[src/rtl/wta_pkg.sv]
// Shared types and helpers for the winner-take-all scan controller.
// WTA_UNIQUENESS_EN enables second-minimum tracking and out_unique.
package wta_pkg;

   localparam int COST_W = 16;
   localparam int DISP_W = 6;

   typedef enum logic [1:0] {
      IDLE,
      SCAN,
      DONE
   } state_t;

   function automatic logic [COST_W-1:0] sat_add4(
      input logic [COST_W-1:0] a,
      input logic [COST_W-1:0] b,
      input logic [COST_W-1:0] c,
      input logic [COST_W-1:0] d
   );
      logic [COST_W+1:0] s;
      s = {2'b00, a} + {2'b00, b} + {2'b00, c} + {2'b00, d};
      if (s > {2'b00, {COST_W{1'b1}}})
         return {COST_W{1'b1}};
      return s[COST_W-1:0];
   endfunction

endpackage

[src/rtl/wta_scan_ctrl_if.sv]
// Pixel-in / disparity-out handshake bundle for wta_scan_ctrl.
// out_unique exists only when WTA_UNIQUENESS_EN is defined.
interface wta_scan_ctrl_if #(
   parameter int MAX_DISP = 16
);
   import wta_pkg::*;

   logic                       in_valid;
   logic                       in_ready;
   logic [MAX_DISP*COST_W-1:0] path1_cost_flat;
   logic [MAX_DISP*COST_W-1:0] path2_cost_flat;
   logic [MAX_DISP*COST_W-1:0] path3_cost_flat;
   logic [MAX_DISP*COST_W-1:0] path4_cost_flat;
   logic                       out_valid;
   logic                       out_ready;
   logic [DISP_W-1:0]          best_disparity;
   logic [COST_W-1:0]          min_energy;
   logic                       busy;
`ifdef WTA_UNIQUENESS_EN
   logic                       out_unique;
`endif

   modport master (
`ifdef WTA_UNIQUENESS_EN
      input  out_unique,
`endif
      output in_valid,
      output path1_cost_flat,
      output path2_cost_flat,
      output path3_cost_flat,
      output path4_cost_flat,
      output out_ready,
      input  in_ready,
      input  out_valid,
      input  best_disparity,
      input  min_energy,
      input  busy
   );

   modport slave (
`ifdef WTA_UNIQUENESS_EN
      output out_unique,
`endif
      input  in_valid,
      input  path1_cost_flat,
      input  path2_cost_flat,
      input  path3_cost_flat,
      input  path4_cost_flat,
      input  out_ready,
      output in_ready,
      output out_valid,
      output best_disparity,
      output min_energy,
      output busy
   );

endinterface

[src/rtl/wta_lane_reduce.sv]
// Combinational LANES-wide min reduction; lower lane index wins ties.
// WTA_UNIQUENESS_EN adds second-minimum tracking.
module wta_lane_reduce
   import wta_pkg::*;
#(
   parameter int LANES = 4
) (
   input  logic [LANES-1:0][COST_W-1:0] energy,
   input  logic [DISP_W-1:0]            base,
   input  logic [COST_W-1:0]            min_in,
   input  logic [DISP_W-1:0]            best_in,
`ifdef WTA_UNIQUENESS_EN
   input  logic [COST_W-1:0]            second_in,
   output logic [COST_W-1:0]            second_out,
`endif
   output logic [COST_W-1:0]            min_out,
   output logic [DISP_W-1:0]            best_out
);

   always_comb begin
      min_out  = min_in;
      best_out = best_in;
`ifdef WTA_UNIQUENESS_EN
      second_out = second_in;
`endif
      for (int i = 0; i < LANES; i++) begin
         if (energy[i] < min_out) begin
`ifdef WTA_UNIQUENESS_EN
            // the displaced minimum becomes a non-winner candidate
            second_out = min_out;
`endif
            min_out  = energy[i];
            best_out = base + DISP_W'(i);
         end
`ifdef WTA_UNIQUENESS_EN
         else if (energy[i] < second_out) begin
            second_out = energy[i];
         end
`endif
      end
   end

endmodule

[src/rtl/wta_scan_ctrl.sv]
// Time-multiplexed WTA scheduler: captures four path-cost vectors and
// scans LANES disparities per cycle. Optional macro: WTA_UNIQUENESS_EN.
module wta_scan_ctrl
   import wta_pkg::*;
#(
   parameter int MAX_DISP    = 16,
   parameter int LANES       = 4,
   parameter int UNIQ_MARGIN = 8
) (
   input logic           clk,
   input logic           rst,
   wta_scan_ctrl_if.slave bus
);

   localparam int NB = MAX_DISP / LANES;
   localparam int BW = (NB > 1) ? $clog2(NB) : 1;
   localparam int IW = $clog2(MAX_DISP);

   state_t state;
   state_t state_nx;

   logic [MAX_DISP-1:0][COST_W-1:0] cap1;
   logic [MAX_DISP-1:0][COST_W-1:0] cap2;
   logic [MAX_DISP-1:0][COST_W-1:0] cap3;
   logic [MAX_DISP-1:0][COST_W-1:0] cap4;

   logic [BW-1:0]                beat;
   logic [DISP_W-1:0]            base;
   logic [LANES-1:0][COST_W-1:0] energy;
   logic [COST_W-1:0]            run_min;
   logic [COST_W-1:0]            nx_min;
   logic [DISP_W-1:0]            run_best;
   logic [DISP_W-1:0]            nx_best;
`ifdef WTA_UNIQUENESS_EN
   logic [COST_W-1:0]            run_second;
   logic [COST_W-1:0]            nx_second;
`endif

   logic accept;
   logic last;
   logic hand;

   assign accept = bus.in_valid && (state == IDLE);
   assign last   = (beat == BW'(NB - 1));
   assign hand   = (state == DONE) && bus.out_ready;
   assign base   = DISP_W'(beat) * DISP_W'(LANES);

   // state register
   always_ff @(posedge clk) begin
      if (rst)
         state <= IDLE;
      else
         state <= state_nx;
   end

   // next-state logic
   always_comb begin
      state_nx = state;
      unique case (state)
         IDLE: if (bus.in_valid) state_nx = SCAN;
         SCAN: if (last) state_nx = DONE;
         DONE: if (hand) state_nx = IDLE;
         default: state_nx = IDLE;
      endcase
   end

   // handshake outputs
   always_comb begin
      bus.in_ready  = (state == IDLE);
      bus.out_valid = (state == DONE);
      bus.busy      = (state != IDLE);
   end

   always_ff @(posedge clk) begin
      if (accept) begin
         cap1 <= bus.path1_cost_flat;
         cap2 <= bus.path2_cost_flat;
         cap3 <= bus.path3_cost_flat;
         cap4 <= bus.path4_cost_flat;
      end
   end

   always_comb begin
      energy = '0;
      for (int i = 0; i < LANES; i++) begin
         energy[i] = sat_add4(cap1[IW'(base) + IW'(i)],
                              cap2[IW'(base) + IW'(i)],
                              cap3[IW'(base) + IW'(i)],
                              cap4[IW'(base) + IW'(i)]);
      end
   end

   wta_lane_reduce #(
      .LANES(LANES)
   ) u_reduce (
      .energy    (energy),
      .base      (base),
      .min_in    (run_min),
      .best_in   (run_best),
`ifdef WTA_UNIQUENESS_EN
      .second_in (run_second),
      .second_out(nx_second),
`endif
      .min_out   (nx_min),
      .best_out  (nx_best)
   );

   always_ff @(posedge clk) begin
      if (rst) begin
         beat               <= '0;
         run_min            <= '1;
         run_best           <= '0;
         bus.best_disparity <= '0;
         bus.min_energy     <= '1;
`ifdef WTA_UNIQUENESS_EN
         run_second         <= '1;
         bus.out_unique     <= 1'b0;
`endif
      end else if (accept) begin
         beat     <= '0;
         run_min  <= '1;
         run_best <= '0;
`ifdef WTA_UNIQUENESS_EN
         run_second <= '1;
`endif
      end else if (state == SCAN) begin
         beat     <= last ? '0 : beat + 1'b1;
         run_min  <= nx_min;
         run_best <= nx_best;
`ifdef WTA_UNIQUENESS_EN
         run_second <= nx_second;
`endif
         if (last) begin
            bus.best_disparity <= nx_best;
            bus.min_energy     <= nx_min;
`ifdef WTA_UNIQUENESS_EN
            bus.out_unique <=
               (nx_second - nx_min) >= COST_W'(UNIQ_MARGIN);
`endif
         end
      end
   end

endmodule
[src/flat_wrapper.sv]
// flat-port wrapper written by rule: the top's interface ports become plain ports
module wta_scan_ctrl_flat import wta_pkg::*;
#(
   parameter int MAX_DISP    = 16,
   parameter int LANES       = 4,
   parameter int UNIQ_MARGIN = 8
)
  (clk, rst, bus_in_valid, bus_path1_cost_flat, bus_path2_cost_flat, bus_path3_cost_flat, bus_path4_cost_flat, bus_out_ready, bus_in_ready, bus_out_valid, bus_best_disparity, bus_min_energy, bus_busy);
  wta_scan_ctrl_if #(.MAX_DISP(MAX_DISP)) bus_i ();
  input logic clk;
  input logic rst;
  input wire logic [$bits(bus_i.in_valid)-1:0] bus_in_valid;
  input wire logic [$bits(bus_i.path1_cost_flat)-1:0] bus_path1_cost_flat;
  input wire logic [$bits(bus_i.path2_cost_flat)-1:0] bus_path2_cost_flat;
  input wire logic [$bits(bus_i.path3_cost_flat)-1:0] bus_path3_cost_flat;
  input wire logic [$bits(bus_i.path4_cost_flat)-1:0] bus_path4_cost_flat;
  input wire logic [$bits(bus_i.out_ready)-1:0] bus_out_ready;
  output wire logic [$bits(bus_i.in_ready)-1:0] bus_in_ready;
  output wire logic [$bits(bus_i.out_valid)-1:0] bus_out_valid;
  output wire logic [$bits(bus_i.best_disparity)-1:0] bus_best_disparity;
  output wire logic [$bits(bus_i.min_energy)-1:0] bus_min_energy;
  output wire logic [$bits(bus_i.busy)-1:0] bus_busy;
  assign bus_i.in_valid = bus_in_valid;
  assign bus_i.path1_cost_flat = bus_path1_cost_flat;
  assign bus_i.path2_cost_flat = bus_path2_cost_flat;
  assign bus_i.path3_cost_flat = bus_path3_cost_flat;
  assign bus_i.path4_cost_flat = bus_path4_cost_flat;
  assign bus_i.out_ready = bus_out_ready;
  assign bus_in_ready = bus_i.in_ready;
  assign bus_out_valid = bus_i.out_valid;
  assign bus_best_disparity = bus_i.best_disparity;
  assign bus_min_energy = bus_i.min_energy;
  assign bus_busy = bus_i.busy;
  wta_scan_ctrl #(.MAX_DISP(MAX_DISP), .LANES(LANES), .UNIQ_MARGIN(UNIQ_MARGIN)) u_core (.clk(clk), .rst(rst), .bus(bus_i));
endmodule
[config.mk]
export PLATFORM = ihp-sg13g2
export DESIGN_NAME = wta_scan_ctrl_flat
export DESIGN_NICKNAME = d
export VERILOG_FILES = /design/src/rtl/wta_pkg.sv /design/src/rtl/wta_scan_ctrl_if.sv /design/src/rtl/wta_lane_reduce.sv /design/src/rtl/wta_scan_ctrl.sv /design/src/flat_wrapper.sv
export SDC_FILE = /design/constraint.sdc
export NUM_CORES = 1
export LEC_CHECK = 0
export BUFFER_PORTS_ARGS = -buffer_cell sg13g2_buf_2
export CAP_MARGIN = 15
export CORE_ASPECT_RATIO = 1.75
export CORE_MARGIN = 20
export CORE_UTILIZATION = 36
export CTS_CLUSTER_DIAMETER = 60
export DETAILED_ROUTE_END_ITERATION = 12
export PLACE_DENSITY = 0.6
export SYNTH_ARGS = -nofsm -noshare
export SYNTH_HDL_FRONTEND = slang
export SYNTH_SLANG_ARGS = --single-unit
[constraint.sdc]
create_clock -name clk -period 8.1 [get_ports clk]
set_input_delay 1.62 -clock clk [delete_from_list [all_inputs] [get_ports clk]]
set_output_delay 1.62 -clock clk [all_outputs]
set_load 0.005 [all_outputs]
==> metrics.txt, run 1 <==
run status finished clean; worst clock skew on the final layout 0.0149 ns; cell row count 194; clock tree sinks 1072; endpoints failing setup 0; num tapcells 0; max-cap viol count 0; nets 8579; number of distinct library cells after synthesis 42; maximum number of pins on one net before global-route repair 9; count of unresolved DRC violations after routing 0; vias 46700; fraction of the cycle the final worst path needs 0.938; clock root buffer master sg13g2_buf_16; data required time of the worst path 8.37 ns; via count of the first global-routing pass 48100; number of max-slew violations in the final report 0; worst slew pin tran 0.721 ns; Worst Path Max Fanout 8; Clk pin slew, worst setup/hold paths 0.02 ns; number of primary I/O pins 1053; filler cell count 18000; Setup crit start kind flop; count of final hold-check violations 0; area delta synth->final 21.3%; final critical path time including I/O delays and setup 7.60 ns; width of the chip 463 µm; first-pass iteration count of the detailed router 5; final WL 310000 µm; remaining global-route overflow 0; Setup crit start u_core.beat[0]; GRT Overall Usage 0.107; Via density 6.15; die height 779 µm; Yosys warnings 1; post-detailed-route wirelength per cell 40.8 µm; worst setup path category flop to flop; cts bufs inserted 186; number of max-fanout violations in the final report 0; Synth Flop Type sg13g2_dfrbpq_1; Post-DP HPWL 265000 µm; wire length of the first global-routing pass 426000 µm; Fmax achieved 132 MHz; post-synthesis instance total 5401; DRC marker count from the first detailed-route iteration 2852; starting density of the core 0.364; register area 52500 µm²; start point of the worst hold path u_core.run_best[4]; worst setup timing slack at the placement stage 0.0197 ns; commonest non-fill, non-tap cells in the layout 1090 x sg13g2_buf_2, 1084 x sg13g2_mux2_1, 1072 x sg13g2_dfrbpq_1, 1072 x sg13g2_tiehi, 352 x sg13g2_buf_1; critical path endpoint category flop; most common cell after layout, fill and taps aside sg13g2_buf_2; CTS tree built; worst-path cell with the longest stage delay sg13g2_mux4_1; worst endpoint data arrival time 7.86 ns; clock insertion delay at the later pin of the skew report 0.40 ns; number of buffers added on ports 1052; setup TNS after final layout 0 ns; Final Wtd Congestion 0.680; proportion of layout cells with a drive suffix above 1 0.179; H-Tree Level Count 5; register area share after synthesis 0.467; final setup margin 0.504 ns; highest cell delay on the worst timing path 0.38 ns; total die area 360000 µm²; WHS 0.272 ns; Yosys reg bits 1072; post-route antenna net violation count 0; worst reg2reg startpoint u_core.beat[0]; buffers from clock root to sink, at most 4; placeable core area 309000 µm²; number of antenna violations at the first check in global routing 17; area of the multi-input gates 53200 µm²; area of the mapped netlist 112000 µm²; Hold/Removal Path Class flop to flop; max-slew headroom at the worst pin 0.712; cell mode on critical path sg13g2_buf_1; Post-Synthesis Mean Instance Area 20.8 µm²
-- sequential cells by signal, summed over array words and instances (netlist names) --
register	count
u_core.cap4	256
u_core.cap1	256
u_core.run_best	6
u_core.state	2
u_core.run_min	16
u_core.bus.best_disparity	6
u_core.cap2	256
u_core.bus.min_energy	16
u_core.beat	2
u_core.cap3	256
-- worst paths after layout --
| path | end | slack, ns | cells past startpoint |
|---|---|---|---|
| worst max-delay path | u_core.run_min[1] | 0.50 | 45 |
| worst min register to register | u_core.run_best[4] | 0.27 | 2 |
| worst max register to register | u_core.run_min[1] | 0.50 | 45 |
| worst min-delay path | u_core.run_best[4] | 0.27 | 2 |
-- Yosys cell counts (27+ instances only) --
cell             instances  share of area
sg13g2_a221oi_1         91          0.012
sg13g2_o21ai_1         230          0.019
sg13g2_nor2_1          270          0.017
sg13g2_and4_1           27         0.0035
sg13g2_buf_1           314          0.020
sg13g2_inv_1           107         0.0052
sg13g2_a22oi_1          54         0.0052
sg13g2_nand2b_1         62         0.0050
sg13g2_mux2_1         1084           0.17
sg13g2_buf_4            84          0.011
sg13g2_a21o_1           95          0.011
sg13g2_nand3_1         118         0.0095
sg13g2_and2_1          122         0.0098
sg13g2_nor3_1           69         0.0056
sg13g2_buf_8            52          0.011
sg13g2_nor4_1           41         0.0040
sg13g2_xnor2_1         256          0.033
sg13g2_xor2_1           80          0.010
sg13g2_dfrbpq_1       1072           0.47
sg13g2_a21oi_1         251          0.020
sg13g2_buf_2           101         0.0081
sg13g2_nand4_1          37         0.0036
sg13g2_or3_1            39         0.0044
sg13g2_or2_1            97         0.0078
sg13g2_mux4_1          256          0.087
sg13g2_and3_1           36         0.0041
sg13g2_nand2_1         261          0.017
-- layout make-up --
| class | instances | area share |
|---|---|---|
| Multi-Input combinational cell | 3655 | 0.390 |
| Inverter | 108 | 0.00435 |
| Antenna cell | 1 | 0.0000399 |
| Timing Repair Buffer | 1456 | 0.0934 |
| Sequential cell | 1072 | 0.385 |
| Clock inverter | 14 | 0.000851 |
| Tie cell | 1072 | 0.0570 |
| Clock buffer | 211 | 0.0694 |
-- critical path: cells and delay by family, from the launching register on --
family	cells	cell delay, ns
and+or+nand+nor	13	1.77
AOI/OAI and AO/OA	15	2.38
buffers and inverters	13	2.12
muxes	4	1.00
DFF	1	0.20
-- routing by layer --
| layer | up-vias | global-route usage | wire [µm] |
|---|---|---|---|
| Metal5 | - | 0 | 217 |
| Metal4 | 44 | 0.00949 | 13900 |
| Metal3 | 1328 | 0.160 | 128000 |
| Metal2 | 21600 | 0.270 | 168000 |
| Metal1 | 23700 | - | - |
-- logic make-up after synthesis --
| kind of cell | share of synthesized area |
|---|---|
| xor gates and xnor gates | 0.0434 |
| and+or+nand+nor | 0.100 |
| AOI/OAI and AO/OA | 0.0670 |
| buffers and inverters | 0.0603 |
| muxes | 0.262 |
| other | 0.0000645 |
| DFF | 0.467 |
-- what timing repair did --
action / 4_1_cts / 5_1_grt
endpoints found under the hold margin: 0 / 0
pin swaps: 0 / 23
resized for setup: 1 / 14
setup buffers: 0 / 41
hold buffers: 0 / 0
endpoints found under the setup margin: 12 / 42
-- through the flow --
step,area (µm²),cells,util
floorplan,120000,6472,-
global placement,126000,7322,0.408
detailed placement,126000,7322,0.408
CTS,136000,7547,0.439
global route,136000,7588,0.441
finish,136000,7589,0.441
Power of run 1 is not shown: default switching activity piles up to over one toggle a cycle in this logic, so the estimate is an artifact.
==> run 2: changes to the inputs <==
--- a/config.mk
+++ b/config.mk
@@ -9,10 +9,10 @@
 export CAP_MARGIN = 15
 export CORE_ASPECT_RATIO = 1.75
 export CORE_MARGIN = 20
-export CORE_UTILIZATION = 36
+export CORE_UTILIZATION = 35
 export CTS_CLUSTER_DIAMETER = 60
 export DETAILED_ROUTE_END_ITERATION = 12
-export PLACE_DENSITY = 0.6
+export PLACE_DENSITY = 0.59
 export SYNTH_ARGS = -nofsm -noshare
 export SYNTH_HDL_FRONTEND = slang
 export SYNTH_SLANG_ARGS = --single-unit
==> metrics.txt, run 2 (same netlist as run 1, synthesis figures left out) <==
run status finished, violations left; data required time of the worst path 8.34 ns (-0.03 ns); worst-path cell with the longest stage delay sg13g2_mux4_1; crit path capture u_core.bus.min_energy[5]; post-route antenna net violation count 0 (unchanged); via count of the first global-routing pass 48100 (+0.15%); worst slew pin tran 0.621 ns (-0.100 ns); GRT Overall Usage 0.105 (-0.00260); proportion of layout cells with a drive suffix above 1 0.183 (+0.00365); final WL 310000 µm (+0.26%); Fmax achieved 133 MHz (+1.2%); endpoints failing setup 0 (unchanged); nets 8607 (+0.33%); worst setup path category flop to flop; violations in the final reports fanout limit; wire length of the first global-routing pass 426000 µm (+0.14%); RR Endpoint u_core.bus.min_energy[5]; placeable core area 319000 µm² (+3.0%); width of the chip 469 µm (+1.3%); highest cell delay on the worst timing path 0.28 ns (-0.10 ns); number of primary I/O pins 1053 (unchanged); count of unresolved DRC violations after routing 0 (unchanged); CTS tree built; Setup crit start kind flop; cell row count 197 (+1.5%); max-slew headroom at the worst pin 0.752 (+0.0401); vias 46900 (+0.50%); Buf/Inv on CP 12 (-1); first-pass iteration count of the detailed router 5 (unchanged); Worst path depth 44 (-2.2%); Worst Path Max Fanout 8 (unchanged); Setup crit start u_core.beat[1]; starting density of the core 0.353 (-0.0108); Final Non-Filler Cells 7624 (+0.46%); worst endpoint data arrival time 7.75 ns (-0.11 ns); die height 790 µm (+1.3%); number of max-slew violations in the final report 0 (unchanged); filler cell count 18600 (+3.8%); critical path endpoint category flop; final critical path time including I/O delays and setup 7.51 ns (-0.0865 ns); cts bufs inserted 185 (-0.54%); r2r setup slk 0.59 ns (+0.09 ns); number of antenna violations at the first check in global routing 12 (-5); maximum number of pins on one net before global-route repair 9 (unchanged); number of max-fanout violations in the final report 1 (+1); DRC marker count from the first detailed-route iteration 2941 (+3.1%); cell mode on critical path sg13g2_buf_2; total die area 370000 µm² (+2.7%); commonest non-fill, non-tap cells in the layout 1096 x sg13g2_buf_2, 1084 x sg13g2_mux2_1, 1072 x sg13g2_dfrbpq_1, 1072 x sg13g2_tiehi, 359 x sg13g2_buf_1; num tapcells 0 (unchanged); cells on worst reg2reg path 44 (-2.2%); most common cell after layout, fill and taps aside sg13g2_buf_2; area delta synth->final 21.7%; WHS 0.283 ns (+0.0115 ns); unrepaired setup endpoints after global routing false; Hold-fix buffers, CTS 0 (unchanged); Post-DP HPWL 265000 µm (+0.18%); remaining global-route overflow 0 (unchanged); cell family with most CP delay simple AND/OR/NAND/NOR gates; register area 52500 µm² (unchanged); area of the multi-input gates 53200 µm² (about the same); clock root buffer master sg13g2_buf_16; buffers from clock root to sink, at most 4 (unchanged); clock tree sinks 1072 (unchanged); Clk pin slew, worst setup/hold paths 0.02 ns (about the same); H-Tree Level Count 5 (unchanged); Via density 6.15 (about the same); count of final hold-check violations 0 (unchanged); Hold/Removal Path Class flop to flop; fraction of the cycle the final worst path needs 0.927 (-0.0107); Inst Count DP 7337 (+0.20%); worst reg2reg startpoint u_core.beat[1]; post-detailed-route wirelength per cell 40.7 µm (-0.20%); clock insertion delay at the later pin of the skew report 0.40 ns (about the same); worst clock skew on the final layout 0.0183 ns (+0.00335 ns); number of buffers added on ports 1052 (unchanged); Final Wtd Congestion 0.694 (+2.1%); max-cap viol count 0 (unchanged)
## run 2: worst min path at each step
stage	slack [ns]	depth (start not counted)	start	end
6_report	0.28	2	u_core.run_best[5]	u_core.run_best[5]
5_1_grt	0.30	2	u_core.run_best[5]	u_core.run_best[5]
4_1_cts	0.29	2	u_core.run_best[5]	u_core.run_best[5]
3_5_place_dp	0.29	2	u_core.run_best[5]	u_core.run_best[5]
3_3_place_gp	0.28	2	u_core.bus.best_disparity[5]	u_core.bus.best_disparity[5]
2_1_floorplan	0.25	2	u_core.run_best[4]	u_core.run_best[4]
## run 2: repair_timing
action | in CTS | in global routing
gates resized for setup | 2 | 30
pin swaps | 0 | 27
setup buffers | 0 | 55
endpoints found under the setup margin | 8 | 40
hold endpoints to repair | 0 | 0
## run 2: cell type report
type                            instances  share of cell area
Antenna cell                            7            0.000278
Clock inverter                         14            0.000835
Sequential cell                      1072               0.384
Multi-Input combinational cell       3655               0.389
Clock buffer                          211              0.0693
Timing Repair Buffer                 1485              0.0956
Inverter                              108             0.00434
Tie cell                             1072              0.0569
## run 2: through the flow
stage	TNS, ns	instance area, µm²	worst slack (ns)	util
4_1_cts	0	136000	0.0572	0.427
3_5_place_dp	-0.475	127000	-0.0773	0.397
3_3_place_gp	0	127000	0.171	0.397
2_1_floorplan	0	120000	1.95	-
6_report	0	137000	0.591	0.429
5_1_grt	0	137000	0.00370	0.429
## run 2: metal layers
metal,track usage,routed length (µm),vias to the layer above
Metal5,0,155,-
Metal4,0.00478,11900,25
Metal3,0.155,128000,1282
Metal2,0.270,170000,21800
Metal1,-,-,23800
## run 2: worst register-to-register path: cells and delay by family (launching register included)
| kind | cells | stage delay [ns] |
|---|---|---|
| AO/OA/AOI/OAI | 11 | 1.58 |
| XOR/XNOR | 2 | 0.40 |
| buffers and inverters | 12 | 1.88 |
| flip-flops | 1 | 0.20 |
| multiplexers | 5 | 1.08 |
| AND/OR/NAND/NOR | 14 | 2.23 |
Power of run 2 is left out for the same reason.
==> run 3: changes to the inputs <==
--- a/config.mk
+++ b/config.mk
@@ -5,6 +5,7 @@
 export SDC_FILE = /design/constraint.sdc
 export NUM_CORES = 1
 export LEC_CHECK = 0
+export ABC_AREA = 1
 export BUFFER_PORTS_ARGS = -buffer_cell sg13g2_buf_2
 export CAP_MARGIN = 15
 export CORE_ASPECT_RATIO = 1.75
@@ -12,7 +13,7 @@
 export CORE_UTILIZATION = 35
 export CTS_CLUSTER_DIAMETER = 60
 export DETAILED_ROUTE_END_ITERATION = 12
-export PLACE_DENSITY = 0.59
+export PLACE_DENSITY = 0.6
 export SYNTH_ARGS = -nofsm -noshare
 export SYNTH_HDL_FRONTEND = slang
 export SYNTH_SLANG_ARGS = --single-unit
==> metrics.txt, run 3 <==
violations in the final reports fanout limit; cell with the most instances after synthesis sg13g2_dfrbpq_1; portion of netlist area occupied by mux cells 0.140 (-0.122); total Metal3 wirelength after detailed routing 127000 µm (-0.72%); utilization of the core after routing 0.448 (+0.0187); area delta synth->final 26.8%; leading area contributor after synthesis sg13g2_dfrbpq_1; run status finished, violations left; main combinational cell family by area after synthesis multiplexers; endpoint with the worst hold slack u_core.cap3[93]; wire length of the first global-routing pass 404000 µm (-5.1%); critical path endpoint category flop; Final Wtd Congestion 0.672 (-3.1%); list of most frequent post-synthesis cells 1072 x sg13g2_dfrbpq_1, 785 x sg13g2_mux2_1, 617 x sg13g2_a21oi_1; final WL 293000 µm (-5.7%); final setup margin 0.518 ns (-0.0730 ns); worst setup path category flop to flop; maximum number of pins on one net before global-route repair 17 (+8); starting density of the core 0.353 (about the same); detailed-routing wirelength on Metal2 156000 µm (-8.4%); num tapcells 0 (unchanged); first-pass iteration count of the detailed router 5 (unchanged); most common cell after layout, fill and taps aside sg13g2_buf_2; Pwr Density 190 nW/µm²; cell row count 187 (-5.1%); Yosys reg bits 1072 (unchanged); post-route antenna net violation count 0 (unchanged); count of inserted antenna diode cells 0 (-7); Yosys warnings 1 (unchanged); Worst Path Max Fanout 8 (unchanged); number of max-slew violations in the final report 0 (unchanged); post-detailed-route wirelength per cell 35.5 µm (-13%); vias 46400 (-1.0%); start point of the worst hold path u_core.cap3[93]; max-cap viol count 0 (unchanged); number of max-fanout violations in the final report 1 (unchanged); max-slew headroom at the worst pin 0.730 (-0.0223); number of primary I/O pins 1053 (unchanged); post-synthesis instance total 5681 (+5.2%); DRC marker count from the first detailed-route iteration 2704 (-8.1%); clock tree sinks 1072 (unchanged); Final Non-Filler Cells 8241 (+8.1%); placeable core area 288000 µm² (-9.8%); Fmax achieved 132 MHz (-0.96%); remaining global-route overflow 0 (unchanged); commonest non-fill, non-tap cells in the layout 1091 x sg13g2_buf_2, 1072 x sg13g2_tiehi, 1070 x sg13g2_dfrbpq_1; top cells by area, synth sg13g2_dfrbpq_1 52%, sg13g2_mux2_1 14%, sg13g2_a21oi_1 5.5%; compound-gate portion of the synthesized area 0.122 (+0.0551); Post-Synthesis Mean Instance Area 17.9 µm² (-14%); endpoints failing setup 0 (unchanged); area of the mapped netlist 102000 µm² (-9.7%); Post-DP HPWL 250000 µm (-5.6%); worst setup timing slack at the placement stage -0.122 ns (-0.0443 ns); nets 9242 (+7.4%); cell mode on critical path sg13g2_nand2_2; number of distinct library cells after synthesis 37 (-12%); Hold/Removal Path Class flop to flop; highest cell delay on the worst timing path 0.29 ns (about the same); worst-path cell with the longest stage delay sg13g2_dfrbpq_2; via count of the first global-routing pass 47700 (-0.93%); GRT Overall Usage 0.109 (+0.00470); leak pwr 10700 nW; share of Yosys cell area claimed by the top area cell type 0.517 (+0.0500); count of unresolved DRC violations after routing 0 (unchanged); RR Endpoint u_core.run_min[13]; die height 753 µm (-4.7%); number of buffers added on ports 1052 (unchanged); worst slew pin tran 0.677 ns (+0.0560 ns); number of antenna violations at the first check in global routing 6 (-6); basic-gate share of the synthesized area counting and, or, nand and nor cells 0.120 (+0.0194); H-Tree Level Count 5 (unchanged); synthesized-area fraction occupied by xor and xnor cells 0.0317 (-0.0116); cells on worst reg2reg path 80 (+82%); Synth Flop Type sg13g2_dfrbpq_1; Via density 5.63 (-8.4%); cts bufs inserted 189 (+2.2%); final critical path time including I/O delays and setup 7.58 ns (+0.0730 ns); Inst Count DP 7946 (+8.3%); largest voltage drop on the vdd net 16.6 mV; width of the chip 447 µm (-4.5%); Setup crit start kind flop; proportion of layout cells with a drive suffix above 1 0.181 (-0.00258); data required time of the worst path 8.43 ns (+0.09 ns); routed wl Metal4 9390 µm (-21%); r2r setup slk 0.52 ns (-0.07 ns); register area share after synthesis 0.517 (+0.0500); cell count of the worst hold path 2 (unchanged); CTS tree built; Clk pin slew, worst setup/hold paths 0.02 ns (about the same); worst clock skew on the final layout 0.0168 ns (-0.00149 ns); clock insertion delay at the later pin of the skew report 0.44 ns (+0.04 ns); fraction of the cycle the final worst path needs 0.936 (+0.00901); sum of internal, switching and leakage power 0.0245 W; buffers from clock root to sink, at most 4 (unchanged); Hold-fix buffers, CTS 0 (unchanged); clock root buffer master sg13g2_buf_16; worst endpoint data arrival time 7.91 ns (+0.16 ns); count of final hold-check violations 0 (unchanged); total die area 337000 µm² (-9.0%); worst reg2reg startpoint u_core.beat[0]
-- run 3: worst max path at each step --
stage,from,end,slack (ns),cells after the start
after floorplan,u_core.beat[0],u_core.run_best[2],1.82,77
after global placement,u_core.beat[0],u_core.run_best[2],0.14,76
after detailed placement,u_core.beat[1],u_core.run_best[3],-0.12,71
after CTS,u_core.beat[1],u_core.run_min[9],0.04,72
after global routing,u_core.beat[0],u_core.run_min[11],-0.1,92
final,u_core.beat[0],u_core.run_min[13],0.52,80
-- run 3: cell type report --
cell class / instances / area, µm²
fill: 17100 / 159000
sequential: 1072 / 52500
multi-input combinational: 3766 / 42200
timing repair buffer: 1618 / 14100
clock buffer: 207 / 9320
tie: 1072 / 7780
inverter: 495 / 2780
clock inverter: 11 / 81.6
-- run 3: per-stage QoR --
stage / hold slack [ns] / area [µm²] / setup TNS (ns)
floorplan: 0.266 / 109000 / 0
global placement: 0.280 / 118000 / 0
detailed placement: 0.282 / 118000 / -1.50
CTS: 0.290 / 128000 / 0
global route: 0.303 / 129000 / -1.55
finish: 0.288 / 129000 / 0
-- run 3: power breakdown --
group	switching, W	internal [W]
Combinational	0.00629	0.00450
Sequential	0.000268	0.00799
Clock	0.00178	0.00370
-- run 3: cells by family after synthesis --
kind of cell | count (synthesis)
muxes | 785
AOI/OAI and AO/OA | 1232
buffers and inverters | 842
xor gates and xnor gates | 222
other | 1
DFF | 1072
and+or+nand+nor | 1527
-- run 3: critical path: cells and delay by family (launching register included) --
kind | cells | cell delay [ns]
buf+inv | 16 | 1.65
compound gates | 10 | 1.20
flops | 1 | 0.29
xor+xnor | 1 | 0.13
simple gates | 53 | 4.18
-- run 3: metal layers --
layer / vias to the layer above / GRT usage / part of all wire
Metal5: - / 0.000270 / 0.00090
Metal4: 12 / 0.00275 / 0.032
Metal3: 1061 / 0.171 / 0.43
Metal2: 21200 / 0.273 / 0.53
Metal1: 24100 / - / -
-- run 3: timing repair --
item,CTS,global route
setup buffers,3,76
endpoints found under the setup margin,42,42
gates resized for setup,2,91
pin swaps,0,58
Power figures use the tool's default switching activity.
